File: src/rtl/alu_pipe_core.sv
// rtl/alu_pipe_core.sv - handshaked ALU with one registered result path and an optional iterative divider
//
// Purpose: arithmetic/logic/compare/shift core that sits between an operand-issue
// stage and a result consumer. It takes one operation per accept
// (IN_VALID & IN_READY) and holds a single registered result until handoff
// (OUT_VALID & OUT_READY). Consumer backpressure stalls issue.
//
// Optional feature macro: ALU_DIV_EN
//   defined   - op 0011 with B!=0 runs a restoring divider (DATA_W+1 cycles)
//   undefined - op 0011 completes single-cycle with ALU_OUT=0, ERR_FLAG=1
//
// Ports:
//   CLK, RST            clock (rising edge), asynchronous active-high reset
//   A, B                operands, sampled on accept
//   ALU_FUN             [3:2] group (arith/logic/cmp/shift), [1:0] op
//   IN_VALID, IN_READY  issue-side handshake
//   ALU_OUT             zero-extended result
//   OUT_GROUP           ALU_FUN[3:2] of the op that produced ALU_OUT
//   CARRY_FLAG          carry / borrow / shifted-out bit
//   ZERO_FLAG           ALU_OUT == 0
//   ERR_FLAG            divide by zero (or divide without a divider)
//   OUT_VALID, OUT_READY consumer-side handshake

module alu_pipe_core #(
    parameter int DATA_W = 8,
    parameter int OUT_W  = 2 * DATA_W,
    parameter int CNT_W  = $clog2(DATA_W + 1)
) (
    input  logic              CLK,
    input  logic              RST,
    input  logic [DATA_W-1:0] A,
    input  logic [DATA_W-1:0] B,
    input  logic [3:0]        ALU_FUN,
    input  logic              IN_VALID,
    output logic              IN_READY,
    output logic [OUT_W-1:0]  ALU_OUT,
    output logic [1:0]        OUT_GROUP,
    output logic              CARRY_FLAG,
    output logic              ZERO_FLAG,
    output logic              ERR_FLAG,
    output logic              OUT_VALID,
    input  logic              OUT_READY
);

    if (DATA_W < 2 || OUT_W < 2 * DATA_W || CNT_W < $clog2(DATA_W + 1)) begin : g_param_check
        $error("alu_pipe_core: parameter out of range");
    end

    logic              accept;
    logic              load_single;
    logic              div_done;
    logic [OUT_W-1:0]  div_res;

    // single-cycle datapath
    logic [DATA_W:0]     sum;
    logic [DATA_W-1:0]   diff;
    logic [2*DATA_W-1:0] prod;
    logic [OUT_W-1:0]    op_res;
    logic                op_carry;
    logic                op_err;

    assign sum    = {1'b0, A} + {1'b0, B};
    assign diff   = A - B;
    assign prod   = {{DATA_W{1'b0}}, A} * {{DATA_W{1'b0}}, B};
    assign accept = IN_VALID & IN_READY;

    always_comb begin
        op_res   = '0;
        op_carry = 1'b0;
        op_err   = 1'b0;
        case (ALU_FUN)
            4'b0000: begin
                op_res[DATA_W:0] = sum;
                op_carry         = sum[DATA_W];
            end
            4'b0001: begin
                op_res[DATA_W-1:0] = diff;
                op_carry           = (A < B);
            end
            4'b0010: op_res[2*DATA_W-1:0] = prod;
            4'b0011: begin
`ifdef ALU_DIV_EN
                // Only loaded when B==0; nonzero divisors go to the divider.
                op_res[2*DATA_W-1:0] = {A, {DATA_W{1'b1}}};
`endif
                op_err = 1'b1;
            end
            4'b0100: op_res[DATA_W-1:0] = A & B;
            4'b0101: op_res[DATA_W-1:0] = A | B;
            4'b0110: op_res[DATA_W-1:0] = ~(A & B);
            4'b0111: op_res[DATA_W-1:0] = ~(A | B);
            4'b1000: op_res = (A == B) ? OUT_W'(1) : '0;
            4'b1001: op_res = (A > B)  ? OUT_W'(2) : '0;
            4'b1010: op_res = (A < B)  ? OUT_W'(3) : '0;
            4'b1011: op_res = '0;
            4'b1100: begin
                op_res[DATA_W-1:0] = {1'b0, A[DATA_W-1:1]};
                op_carry           = A[0];
            end
            4'b1101: begin
                op_res[DATA_W-1:0] = {A[DATA_W-2:0], 1'b0};
                op_carry           = A[DATA_W-1];
            end
            4'b1110: begin
                op_res[DATA_W-1:0] = {1'b0, B[DATA_W-1:1]};
                op_carry           = B[0];
            end
            default: begin
                op_res[DATA_W-1:0] = {B[DATA_W-2:0], 1'b0};
                op_carry           = B[DATA_W-1];
            end
        endcase
    end

`ifdef ALU_DIV_EN
    typedef enum logic {
        ST_IDLE = 1'b0,
        ST_DIV  = 1'b1
    } state_t;

    state_t            state;
    logic [DATA_W-1:0] div_rem;
    logic [DATA_W-1:0] div_q;     // dividend bits shift out MSB-first, quotient bits shift in
    logic [DATA_W-1:0] div_d;
    logic [CNT_W-1:0]  div_cnt;
    logic              div_start;
    logic [DATA_W:0]   trial;
    logic [DATA_W:0]   trial_sub;
    logic [DATA_W-1:0] nxt_rem;
    logic [DATA_W-1:0] nxt_q;

    assign IN_READY    = (state == ST_IDLE) & (~OUT_VALID | OUT_READY);
    assign div_start   = accept & (ALU_FUN == 4'b0011) & (B != '0);
    assign load_single = accept & ~div_start;

    // trial_sub[DATA_W] set means the shifted remainder is below the divisor.
    assign trial     = {div_rem, div_q[DATA_W-1]};
    assign trial_sub = trial - {1'b0, div_d};
    assign nxt_rem   = trial_sub[DATA_W] ? trial[DATA_W-1:0] : trial_sub[DATA_W-1:0];
    assign nxt_q     = {div_q[DATA_W-2:0], ~trial_sub[DATA_W]};

    // DATA_W iterations run on the edges after accept; the edge after the
    // last iteration loads the result and returns to IDLE.
    assign div_done = (state == ST_DIV) && (div_cnt == CNT_W'(DATA_W));

    always_comb begin
        div_res                  = '0;
        div_res[2*DATA_W-1:0]    = {div_rem, div_q};
    end

    always_ff @(posedge CLK or posedge RST) begin
        if (RST) begin
            state   <= ST_IDLE;
            div_rem <= '0;
            div_q   <= '0;
            div_d   <= '0;
            div_cnt <= '0;
        end else begin
            case (state)
                ST_IDLE: begin
                    if (div_start) begin
                        state   <= ST_DIV;
                        div_rem <= '0;
                        div_q   <= A;
                        div_d   <= B;
                        div_cnt <= '0;
                    end
                end
                ST_DIV: begin
                    if (div_cnt == CNT_W'(DATA_W)) begin
                        state <= ST_IDLE;
                    end else begin
                        div_rem <= nxt_rem;
                        div_q   <= nxt_q;
                        div_cnt <= div_cnt + CNT_W'(1);
                    end
                end
                default: state <= ST_IDLE;
            endcase
        end
    end
`else
    assign IN_READY    = ~OUT_VALID | OUT_READY;
    assign load_single = accept;
    assign div_done    = 1'b0;
    assign div_res     = '0;
`endif

    // result registers; a new load on the handoff edge keeps OUT_VALID high
    always_ff @(posedge CLK or posedge RST) begin
        if (RST) begin
            ALU_OUT    <= '0;
            OUT_GROUP  <= 2'b00;
            CARRY_FLAG <= 1'b0;
            ZERO_FLAG  <= 1'b0;
            ERR_FLAG   <= 1'b0;
            OUT_VALID  <= 1'b0;
        end else if (div_done) begin
            ALU_OUT    <= div_res;
            OUT_GROUP  <= 2'b00;
            CARRY_FLAG <= 1'b0;
            ZERO_FLAG  <= (div_res == '0);
            ERR_FLAG   <= 1'b0;
            OUT_VALID  <= 1'b1;
        end else if (load_single) begin
            ALU_OUT    <= op_res;
            OUT_GROUP  <= ALU_FUN[3:2];
            CARRY_FLAG <= op_carry;
            ZERO_FLAG  <= (op_res == '0);
            ERR_FLAG   <= op_err;
            OUT_VALID  <= 1'b1;
        end else if (OUT_READY) begin
            OUT_VALID  <= 1'b0;
        end
    end

endmodule

File: config.mk
export PLATFORM = ihp-sg13g2
export DESIGN_NAME = alu_pipe_core
export DESIGN_NICKNAME = d
export VERILOG_FILES = /design/src/rtl/alu_pipe_core.sv
export SDC_FILE = /design/constraint.sdc
export NUM_CORES = 1
export LEC_CHECK = 0
export BUFFER_PORTS_ARGS = -buffer_cell sg13g2_buf_2
export CORE_UTILIZATION = 35
export DETAILED_ROUTE_END_ITERATION = 10
export GPL_TIMING_DRIVEN = 0
export HOLD_SLACK_MARGIN = 0.08
export PLACE_DENSITY = 0.57
export SYNTH_ARGS = -nofsm -noshare
export SYNTH_HDL_FRONTEND = slang
export SYNTH_SLANG_ARGS = --single-unit
File: constraint.sdc
create_clock -name CLK -period 7.9 [get_ports CLK]
set_input_delay 1.58 -clock CLK [delete_from_list [all_inputs] [get_ports CLK]]
set_output_delay 1.58 -clock CLK [all_outputs]
set_load 0.1 [all_outputs]
# [Yosys cells after proc, flatten, opt, wreduce, memory -nomap -nowiden]
# Cells that the tools add are included.
[word_totals] reg_bits=22 inputBits=24 output_inout_bits=23 elab_cells=48
[op_classes] n_addsub=2 n_mul=1 magnitude_cmp=2 eq_ne=15 n_mux=10 bitwise=7 n_reduce_logical=5
[ops] operator="8-bit case mux with 14 select lines" n=1
[ops] operator="4-bit equality test (second input constant)" n=7
[ops] operator="7-bit case mux with 4 select lines" n=1
[ops] operator="4-bit by 3-bit equality test with 1-bit output (second input constant)" n=4
[ops] operator="16-bit zero test" n=1
[ops] operator="8-bit by 8-bit multiplier with 16-bit output" n=1
[ops] operator="8-bit inverter" n=2
[ops] operator="10-bit OR reduction" n=1
[ops] operator="8-bit by 8-bit adder with 9-bit output" n=1
[ops] operator="8-bit bitwise AND" n=1
[ops] operator="4-bit by 2-bit equality test with 1-bit output (second input constant)" n=2
[ops] operator="8-bit equality test" n=1
[ops] operator="8-bit > comparator" n=1
[ops] operator="8-bit less-than comparator" n=1
[ops] operator="8-bit OR" n=1
[ops] operator="8-bit subtractor" n=1
[ops] operator="1-bit case mux with 6 select lines" n=1
[ops] operator="1-bit case mux with 5 select lines" n=1
[ops] operator="4-bit by 1-bit equality test with 1-bit output (second input constant)" n=1
[ops] operator="4-bit zero test" n=1
[ops] operator="1-bit 2-to-1 mux" n=4
[ops] operator="2-bit 2-to-1 mux" n=2
[ops] operator="2-bit nonzero test" n=1
[ops] operator="2-bit OR reduction" n=1
[ops] operator="other kinds (3)" n=3

# [Depth between registers and ports, before layout]
# Gate-level depths: netlist of run 1.
[logic_depth] ltp_word=4 ltp_mapped=20 ltp_nobuf=16

# [Worst setup path after synthesis of run 1]
# No wires, ideal clock.
[synth_timing] kind="input -> register" start="input B[2]" end="register ZERO_FLAG" setup_time_ns=0.119 t_arrival_ns=3.862 t_required_ns=7.781 setup_slack_ns=3.919 stages=18 path_cell_list="buf_16 buf_16 nand2_2 xor2_1 xnor2_1 mux2_1 a22oi_1 nand4_1 o21ai_1 nand3_1 a221oi_1 o21ai_1 a21oi_2 xnor2_1 nor3_1 or3_1 a21o_1 a21o_1"
[synth_between] elab_chain_cells=4
[synth_lines] element="from (decl)" line="32" rtl="input logic [DATA_W-1:0] B,"
[synth_lines] element="parallel branches: the longest is 3 deep, another holds 8-bit by 8-bit multiplier with 16-bit output"
[synth_lines] element="16-bit zero test *" line="209" rtl="ZERO_FLAG <= (op_res == '0);"
[synth_lines] element="to (signal assigned)" line="202" rtl="ZERO_FLAG <= (div_res == '0);"
[synth_lines] element="to (signal assigned)" line="209"
[synth_lines] element="to (decl)" line="39" rtl="output logic ZERO_FLAG,"
# Every way passes the cells marked *.
# A chain may end at the register's enable or synchronous reset.

# [Worst setup path in the final report of run 1]
[layout_timing] start="input B[3]" end="register ZERO_FLAG"
# The elaborated chain is that of the path after synthesis.

==> results of run 1 <==
path summary, 6_finish.rpt:
kind                                            start                     end
max in group asynchronous                         RST  ALU_OUT[8]$_DFFE_PP0P_
worst min register to register   ERR_FLAG$_DFFE_PP0P_    ERR_FLAG$_DFFE_PP0P_
worst min-delay path             ERR_FLAG$_DFFE_PP0P_    ERR_FLAG$_DFFE_PP0P_
worst max register to register  OUT_VALID$_DFFE_PP0P_   ZERO_FLAG$_DFFE_PP0P_
worst max-delay path                             B[3]   ZERO_FLAG$_DFFE_PP0P_
min in group asynchronous                         RST  ALU_OUT[6]$_DFFE_PP0P_
critical path: stages:
cell and delay [ns]:
buf_8 0.06, buf_1 0.19, buf_8 0.13, buf_1 0.18, nand4_1 0.14, o21ai_1 0.12
xnor2_1 0.15, nand3_1 0.19, and4_1 0.15, or4_1 0.24, nor3_2 0.10, o21ai_1 0.15
a221oi_1 0.26, o21ai_1 0.20, a21oi_2 0.19, xnor2_1 0.16, nor2_1 0.12, o21ai_1 0.09
a221oi_1 0.17, a21o_1 0.13
cell families (layout without fill, tap and decap cells):
| kind of cell | count (synthesis) | count (layout) | synth area share (%) |
|---|---|---|---|
| compound gates | 203 | 203 | 22.6 |
| xor+xnor | 103 | 103 | 16.5 |
| buf+inv | 85 | 177 | 9.24 |
| flops | 22 | 22 | 11.9 |
| mux | 25 | 25 | 6.57 |
| simple gates | 352 | 352 | 33.2 |
power groups by stage:
stage / registers, uW / logic [uW] / clock network (uW)
final: 172 / 397 / 77.5
after global routing: 174 / 436 / 80.7
after CTS: 173 / 399 / 77.7
after detailed placement: 174 / 398 / 0
after global placement: 174 / 388 / 0
after floorplan: 221 / 265 / 0
cells in the final DEF (no fill, tap or decap), types with 3 or more instances in the layout:
cell / netlist / routed
a21o_1: 19 / 19
a21oi_1: 46 / 46
a221oi_1: 13 / 13
a22oi_1: 33 / 33
and2_1: 27 / 27
and3_1: 3 / 3
and4_1: 4 / 4
buf_1: 37 / 89
buf_2: 10 / 43
buf_4: 5 / 5
buf_8: 8 / 13
dfrbpq_1: 22 / 22
inv_1: 23 / 25
mux2_1: 17 / 17
mux4_1: 7 / 7
nand2_1: 116 / 116
nand2_2: 7 / 7
nand2b_1: 24 / 24
nand3_1: 19 / 19
nand4_1: 18 / 18
nor2_1: 62 / 62
nor2b_1: 17 / 17
nor3_1: 15 / 15
nor4_1: 6 / 6
o21ai_1: 91 / 91
or2_1: 23 / 23
or3_1: 7 / 7
xnor2_1: 72 / 72
xor2_1: 31 / 31
synth_stat cells, drive strengths merged:
| library cell | number |
|---|---|
| nand2 | 123 |
| o21ai | 91 |
| xnor2 | 72 |
| buf | 62 |
| nor2 | 62 |
| a21oi | 47 |
| a22oi | 33 |
| xor2 | 31 |
| and2 | 28 |
| nand2b | 24 |
| inv | 23 |
| or2 | 23 |
| dfrbpq | 22 |
| a21o | 19 |
| nand3 | 19 |
| mux2 | 18 |
| nand4 | 18 |
| nor2b | 17 |
| nor3 | 16 |
| a221oi | 13 |
| mux4 | 7 |
| or3 | 7 |
| nor4 | 6 |
| and4 | 4 |
| and3 | 3 |
| nand3b | 1 |
| or4 | 1 |
per-stage QoR:
stage               hold slack [ns]  utilization [%]  std cells  area (sq um)  total power (uW)
global placement              0.274             36.7        823          9350               562
detailed placement            0.275             38.2        875          9730               572
global route                  0.296             38.7        882          9860               690
finish                        0.281             38.7        882          9860               647
floorplan                     0.535                -        790          9050               486
CTS                           0.284             38.7        882          9860               650
registers in the layout, summed over array words and instances (netlist names):
register and count:
ZERO_FLAG 1, ERR_FLAG 1, ALU_OUT 16, OUT_GROUP 2, CARRY_FLAG 1, OUT_VALID 1
per-layer routing:
metal	GRT usage, %	routed length [microns]	vias to the layer above
Metal5	0	0	-
Metal4	0.313	685	0
Metal3	12.5	10300	129
Metal2	18.3	11100	2582
Metal1	-	-	2932
final cells by class:
cell class | instances | area share (%)
clock buffer | 5 | 1.20
clock inverter | 2 | 0.110
timing repair buffer | 85 | 6.86
inverter | 23 | 1.27
sequential | 22 | 10.9
multi-input combinational | 683 | 72.4
buffer | 62 | 7.21
==> metrics.csv, run 1 <==
metric,value,unit
final hold vios,0,
# rows,42,
gp weighted congestion,0.484,
"Distinct cells, synth",36,
synth top area cells,"dfrbpq_1, xnor2_1, nand2_1, o21ai_1, nor2_1",
Multi-input gate area,0.00714,sq mm
Crit. End Element,flop,
post-route ant nets,0,
DRT Wirelength,22.1,mm
R2R Setup Slk,6.15,ns
grt ovf,0,
clock skew,0.00124,ns
initial drt markers,398,
initial antenna violation count,0,
IO Port Bufs,33,
DRC viols,0,
Max Cap Viol,0,
Placement Setup Slack,3.08,ns
CTS root buffer,buf_8,
DR WL/cell,25.1,microns
syn_nets,814,
CTS tree,built,
Worst Path Required,7.93,ns
min-delay worst type,reg2reg,
Leak,1.00,uW
post-DP HPWL,18.8,mm
run status,finished clean,
RSZ-0062 raised after global routing,false,
clock tree sinks,22,
PD cells,65.6,mW/mm^2
clock-pin slew on the worst setup and hold paths,0.03,ns
initial core utilization,35.6,%
pins over their fanout limit,0,
Register-to-Register Path Depth,11,
hold path depth,2,
max_slew headroom,78.2,%
global-route wire length before repair,35.2,mm
Final Worst Setup Slack,3.24,ns
Yosys warning count,1,
IO Pins,47,
clk buf depth,2,
antenna diode count,0,
sequential element share of the synthesized area,11.9,%
Tap Cells,0,
Fmax,0.214,GHz
Yosys reg bits,22,
post-synthesis cell area,0.00905,sq mm
Sequential Power Share,26.7,%
Core Footprint,0.0255,sq mm
final setup fails,0,
Worst Path Max Fanout,8,
post-layout min period,4.66,ns
Comb power frac,61.3,%
cts hold-fix bufs,0,
GR Util All Layers,7.63,%
nets,906,
Post-CTS Resized,0,
vias in the first global route,5475,
clock network fraction of total power,12.0,%
syn avg cell area,11.5,sq um
share of cells above drive strength 1,8.39,%
worst-skew pair later-pin latency,0.14,ns
Yosys top cell by area,dfrbpq_1,
switching power,280,uW
critical path class,in2reg,
peak supply drop,1.02,mV
Slew @ Worst Pin,0.545,ns
Die Span X,196,microns
post-CTS setup buffer count,0,
Register Area,0.00108,sq mm
Filler cells,1758,
Synth-to-Final Area Change,8.90,%
internal cell power,365,uW
Die Height,196,microns
vias per inst,6.40,
Critical Path AT,4.69,ns
share of the synthesized area in the top cell type,11.9,%
Net Sw Frac,43.4,%
max-slew violations,0,
setup_tns,0,ns
H-tree depth,2,
TritonCTS Buffers,5,
largest net degree at the start of global routing,9,
Syn Inst Count,790,
Vias,5643,
full die area,0.0384,sq mm
CP startpoint kind,input pin,
DR pass1 iterations,5,
Final period util,59.0,%
(Power assumes the default switching activity.)
==> run 2, diff against run 1 <==
--- a/config.mk
+++ b/config.mk
@@ -10,7 +10,7 @@
 export DETAILED_ROUTE_END_ITERATION = 10
 export GPL_TIMING_DRIVEN = 0
 export HOLD_SLACK_MARGIN = 0.08
-export PLACE_DENSITY = 0.57
+export PLACE_DENSITY = 0.59
 export SYNTH_ARGS = -nofsm -noshare
 export SYNTH_HDL_FRONTEND = slang
 export SYNTH_SLANG_ARGS = --single-unit
==> constraint.sdc (replaced) <==
create_clock -name CLK -period 3.75 [get_ports CLK]
set_input_delay 0.75 -clock CLK [delete_from_list [all_inputs] [get_ports CLK]]
set_output_delay 0.75 -clock CLK [all_outputs]
set_load 0.1 [all_outputs]
==> run 2 against run 1 <==
Core utilization grew 0.99 points. Count of clock-buffer cells in the layout is the same. Non-clock buffer count grew 22.
==> metrics.csv, run 2 (synthesis results as in run 1) <==
metric,value,unit,change
Leak,0.991,uW,was 1.00 uW
Placement Setup Slack,-0.255,ns,was 3.08 ns
Register Area,0.00108,sq mm,unchanged
run status,finished clean,,unchanged
Vias,5682,,was 5643
routed wl Metal4,636,microns,was 685 microns
Core Footprint,0.0255,sq mm,unchanged
pins over their fanout limit,0,,unchanged
critical path class,in2reg,,unchanged
vias per inst,6.29,,was 6.40
clock tree sinks,22,,unchanged
Multi-input gate area,0.00719,sq mm,was 0.00714 sq mm
DRC viols,0,,unchanged
max reg flops,16,,unchanged
post-DP HPWL,18.3,mm,was 18.8 mm
Sequential Power Share,25.9,%,was 26.7%
WL Metal2,11.1,mm,about the same
Hold Path End,ALU_OUT[1]$_DFFE_PP0P_,,was ERR_FLAG$_DFFE_PP0P_
# rows,42,,unchanged
global-route wire length before repair,35.4,mm,was 35.2 mm
Register-to-Register Path Depth,11,,unchanged
initial antenna violation count,0,,unchanged
DR WL/cell,24.4,microns,was 25.1 microns
final hold slack,0.280,ns,was 0.281 ns
final hold vios,0,,unchanged
Tap Cells,0,,unchanged
Final period util,94.3,%,
TritonCTS Buffers,5,,unchanged
max_slew headroom,78.9,%,was 78.2%
vias in the first global route,5549,,was 5475
grt ovf,0,,unchanged
clock network fraction of total power,11.7,%,was 12.0%
Crit. End Element,flop,,unchanged
post-route ant nets,0,,unchanged
IO Port Bufs,33,,unchanged
DRT Wirelength,22.1,mm,about the same
initial core utilization,35.6,%,unchanged
Final Worst Setup Slack,0.214,ns,was 3.24 ns
initial drt markers,295,,was 398
Synth-to-Final Area Change,11.7,%,was 8.90%
nets,928,,was 906
antenna diode count,0,,unchanged
internal cell power,794,uW,was 365 uW
"commonest non-fill, non-tap cell in the layout",nand2_1,,unchanged
"commonest non-fill, non-tap cells in the layout","nand2_1, buf_1, o21ai_1",,"was nand2_1, o21ai_1, buf_1"
Top Registers,"ALU_OUT: 16 flops, OUT_GROUP: 2 flops",,unchanged
Worst Path Required,3.78,ns,was 7.93 ns
start point of the worst hold path,ALU_OUT[1]$_DFFE_PP0P_,,was ERR_FLAG$_DFFE_PP0P_
PD cells,139,mW/mm^2,was 65.6 mW/mm^2
worst-skew pair later-pin latency,0.14,ns,about the same
full die area,0.0384,sq mm,unchanged
Worst Path Max Fanout,8,,unchanged
Net Sw Frac,43.3,%,was 43.4%
R2R Setup Slk,1.96,ns,was 6.15 ns
Max Cap Viol,0,,unchanged
Fmax,0.283,GHz,
Filler cells,1735,,was 1758
Slew @ Worst Pin,0.530,ns,was 0.545 ns
CTS tree,built,,unchanged
RR Endpoint,ZERO_FLAG$_DFFE_PP0P_,,unchanged
CTS root buffer,buf_8,,unchanged
Die Height,196,microns,unchanged
CP startpoint kind,input pin,,unchanged
worst setup path start,B[3],,unchanged
max-slew violations,0,,unchanged
Critical Path AT,3.56,ns,was 4.69 ns
final setup fails,0,,unchanged
switching power,606,uW,was 280 uW
gp weighted congestion,0.488,,was 0.484
IO Pins,47,,unchanged
Die Span X,196,microns,unchanged
largest net degree at the start of global routing,9,,unchanged
Metal3 Wirelength,10.4,mm,was 10.3 mm
post-layout min period,3.54,ns,
min-delay worst type,reg2reg,,unchanged
clk buf depth,2,,unchanged
H-tree depth,2,,unchanged
DR pass1 iterations,5,,unchanged
GR Util All Layers,7.62,%,was 7.63%
reg2reg start,OUT_VALID$_DFFE_PP0P_,,unchanged
Comb power frac,62.4,%,was 61.3%
share of cells above drive strength 1,11.4,%,was 8.39%
Top reg by flops,ALU_OUT,,unchanged
cts hold-fix bufs,0,,unchanged
peak supply drop,2.42,mV,was 1.02 mV
clock-pin slew on the worst setup and hold paths,0.03,ns,about the same
hold path depth,2,,unchanged
clock skew,0.00111,ns,was 0.00124 ns
## run 2: cell count changes in the layout (fill, tap and decap cells not counted), sizes merged
cell	previous run	this run
buf	152	174
## run 2: power groups by stage
| stage | logic (uW) | clock network, uW | registers, uW |
|---|---|---|---|
| finish | 874 | 164 | 363 |
| global route | 959 | 171 | 366 |
| CTS | 840 | 165 | 364 |
| detailed placement | 835 | 0 | 366 |
| global placement | 816 | 0 | 366 |
| floorplan | 558 | 0 | 466 |
## run 2: area by class of cell
type / count / area share, %
Buffer: 62 / 7.03
Clock buffer: 5 / 1.17
Clock inverter: 2 / 0.108
Inverter: 23 / 1.24
Multi-Input combinational cell: 683 / 71.1
Sequential cell: 22 / 10.7
Timing Repair Buffer: 107 / 8.72
## run 2: critical path, stage by stage
cell,delay (ns)
buf_8,0.06
buf_4,0.12
buf_8,0.09
buf_2,0.12
nand4_1,0.13
o21ai_1,0.10
xnor2_1,0.14
nand3_1,0.16
and4_1,0.15
or4_1,0.24
nor3_2,0.09
o21ai_1,0.13
a221oi_1,0.19
buf_2,0.12
o21ai_1,0.09
a21oi_2,0.17
xnor2_1,0.18
buf_1,0.11
nor3_1,0.04
or3_1,0.14
a21o_1,0.12
a21o_1,0.11
## run 2: what timing repair did
item,in CTS,in global routing
setup endpoints to repair,3,5
pin swaps,1,17
setup buffers,1,21
resized for setup,1,25
## run 2: per-stage QoR
stage	util, %	power [uW]	setup TNS (ns)	cells	instance area (sq um)
floorplan	-	1020	0	790	9050
global placement	36.7	1180	0	823	9350
CTS	38.8	1370	0	883	9870
finish	39.7	1400	0	904	10100
detailed placement	38.2	1200	-0.742	875	9730
global route	39.7	1500	-0.00916	904	10100
## run 2: per-layer routing
layer   track usage (%)  part of all wire (%)
Metal4            0.209                   2.9
Metal5                0                 0.063
Metal2             18.4                    50
Metal3             12.5                    47
## run 2: worst max-delay path by stage
stage	to	slack, ns
after floorplan	ZERO_FLAG$_DFFE_PP0P_	0.60
after global placement	ZERO_FLAG$_DFFE_PP0P_	0.03
after detailed placement	ZERO_FLAG$_DFFE_PP0P_	-0.26
final	ZERO_FLAG$_DFFE_PP0P_	0.21
after global routing	ZERO_FLAG$_DFFE_PP0P_	-0.009
after CTS	ZERO_FLAG$_DFFE_PP0P_	0.007
==> run 3, diff against run 2 <==
==> constraint.sdc (replaced) <==
create_clock -name CLK -period 3.75 [get_ports CLK]
set_input_delay 0.1875 -clock CLK [delete_from_list [all_inputs] [get_ports CLK]]
set_output_delay 0.1875 -clock CLK [all_outputs]
set_load 0.1 [all_outputs]
==> run 3 against run 2 <==
Die area stayed put. Setup slack better by 0.28 ns. Clock power hardly changed. Hold slack worse by 0.059 ns. Non-clock buffer count is 22 lower. Sequential power hardly changed. Via count is 2.3% lower. Count of clock-buffer cells in the layout stayed put. Sequential share of layout area is 0.27 points higher. Register-to-register slack hardly changed. Fmax is 8.6% higher. Flip-flop and latch count stayed put. Critical endpoint unchanged.
==> metrics.csv, run 3 (synthesis results as in run 1) <==
metric,value,unit,change
run status,finished clean,,unchanged
nets,906,,was 928
gp weighted congestion,0.488,,unchanged
Die Height,196,microns,unchanged
largest net degree at the start of global routing,9,,unchanged
TritonCTS Buffers,5,,unchanged
DRT Wirelength,21.9,mm,was 22.1 mm
worst-path cell with the longest stage delay,a221oi_1,,was or4_1
CP cell instances,buf_8 -> buf_1 -> buf_8 -> buf_1 -> nand4_1 -> o21ai_1 -> xnor2_1 -> nand3_1 -> and4_1 -> or4_1 -> nor3_2 -> o21ai_1 -> a221oi_1 -> o21ai_1 -> a21oi_2 -> xnor2_1 -> nor2_1 -> o21ai_1 -> a221oi_1 -> a21o_1,,was buf_8 -> buf_4 -> buf_8 -> buf_2 -> nand4_1 -> o21ai_1 -> xnor2_1 -> nand3_1 -> and4_1 -> or4_1 -> nor3_2 -> o21ai_1 -> a221oi_1 -> buf_2 -> o21ai_1 -> a21oi_2 -> xnor2_1 -> buf_1 -> nor3_1 -> or3_1 -> a21o_1 -> a21o_1
post-route ant nets,0,,unchanged
min-delay worst type,in2reg,,was reg2reg
Vias,5554,,was 5682
max reg flops,16,,unchanged
critical path class,in2reg,,unchanged
"commonest non-fill, non-tap cells in the layout","nand2_1, o21ai_1, buf_1",,"was nand2_1, buf_1, o21ai_1"
peak supply drop,2.40,mV,was 2.42 mV
initial antenna violation count,0,,unchanged
vias in the first global route,5544,,was 5549
global-route wire length before repair,35.4,mm,about the same
full die area,0.0384,sq mm,unchanged
Final period util,86.8,%,was 94.3%
post-DP HPWL,18.3,mm,unchanged
Worst Path Max Fanout,8,,unchanged
initial core utilization,35.6,%,unchanged
post-CTS setup buffer count,0,,was 1
CP startpoint kind,input pin,,unchanged
cts hold-fix bufs,0,,unchanged
Core Footprint,0.0255,sq mm,unchanged
grt ovf,0,,unchanged
final hold vios,0,,unchanged
Slew @ Worst Pin,0.526,ns,was 0.530 ns
Tap Cells,0,,unchanged
H-tree depth,2,,unchanged
GR Util All Layers,7.61,%,was 7.62%
clk buf depth,2,,unchanged
Die Span X,196,microns,unchanged
clock-pin slew on the worst setup and hold paths,0.03,ns,about the same
IO Port Bufs,33,,unchanged
DRC viols,0,,unchanged
clock skew,0.00111,ns,unchanged
"commonest non-fill, non-tap cell in the layout",nand2_1,,unchanged
most frequent cell on the critical path,o21ai_1,,unchanged
RSZ-0062 raised after global routing,false,,
final setup fails,0,,unchanged
max_slew headroom,79.0,%,was 78.9%
Critical Path Max Stage Delay,0.26,ns,was 0.24 ns
Multi-input gate area,0.00714,sq mm,was 0.00719 sq mm
Top Registers,"ALU_OUT: 16 flops, OUT_GROUP: 2 flops",,unchanged
pins over their fanout limit,0,,unchanged
PD cells,138,mW/mm^2,was 139 mW/mm^2
Top reg by flops,ALU_OUT,,unchanged
Crit. End Element,flop,,unchanged
Fmax,0.307,GHz,was 0.283 GHz
Synth-to-Final Area Change,8.90,%,was 11.7%
IO Pins,47,,unchanged
Filler cells,1738,,was 1735
setup_tns,0,ns,unchanged
max-slew violations,0,,unchanged
worst-skew pair later-pin latency,0.14,ns,about the same
initial drt markers,329,,was 295
Critical Path AT,3.28,ns,was 3.56 ns
Max Cap Viol,0,,unchanged
# rows,42,,unchanged
share of cells above drive strength 1,8.39,%,was 11.4%
post-layout min period,3.25,ns,was 3.54 ns
Leak,1.01,uW,was 0.991 uW
DR pass1 iterations,5,,unchanged
vias per inst,6.30,,was 6.29
final core occ,38.7,%,was 39.7%
DR WL/cell,24.8,microns,was 24.4 microns
Worst Path Buf+Inv,4,,was 6
Register Area,0.00108,sq mm,unchanged
antenna diode count,0,,unchanged
CTS tree,built,,unchanged
cell family with most CP delay,compound AO/OA/AOI/OAI gates,,was simple AND/OR/NAND/NOR gates
clock tree sinks,22,,unchanged
Worst Path Required,3.78,ns,about the same
Post-CTS Resized,0,,was 1
CTS root buffer,buf_8,,unchanged
==> run 3: worst paths after layout <==
kind	start	depth (start not counted)	slack [ns]	end
worst max-delay path	B[3]	20	0.50	ZERO_FLAG$_DFFE_PP0P_
worst min-delay path	IN_VALID	2	0.22	OUT_VALID$_DFFE_PP0P_
worst max register to register	OUT_VALID$_DFFE_PP0P_	11	1.97	ZERO_FLAG$_DFFE_PP0P_
worst min register to register	ALU_OUT[1]$_DFFE_PP0P_	2	0.28	ALU_OUT[1]$_DFFE_PP0P_
max in group asynchronous	RST	4	3.06	ALU_OUT[9]$_DFFE_PP0P_
min in group asynchronous	RST	3	0.40	OUT_GROUP[0]$_DFFE_PP0P_
==> run 3: area by class of cell <==
type / instances / area share (%)
plain buffers: 62 / 7.21
clock buffers: 5 / 1.20
clock inverters: 2 / 0.110
inverters: 23 / 1.27
multi-input cells: 683 / 72.4
flip-flops and latches: 22 / 10.9
repair buffers: 85 / 6.86
==> run 3: power breakdown <==
part	internal (uW)	switching [uW]
Clock	99.9	63.1
Sequential	355	8.41
Combinational	314	522
Total	769	593
==> run 3: stage by stage <==
step                power [uW]  area (sq um)  hold slack (ns)  setup WS, ns  instances
detailed placement        1200          9730            0.277         0.307        875
finish                    1360          9860            0.221         0.495        882
global route              1460          9860            0.221         0.106        882
global placement          1180          9350            0.273         0.596        823
floorplan                 1020          9050            0.284          1.16        790
CTS                       1370          9860            0.211         0.457        882
==> run 3: per-layer routing <==
metal / wire length, microns / up-vias / track usage (%) / part of all wire, %
Metal1: - / 2919 / - / -
Metal2: 10900 / 2540 / 18.4 / 50
Metal3: 10300 / 95 / 12.5 / 47
Metal4: 646 / 0 / 0.209 / 3.0
Metal5: 0 / - / 0 / 0
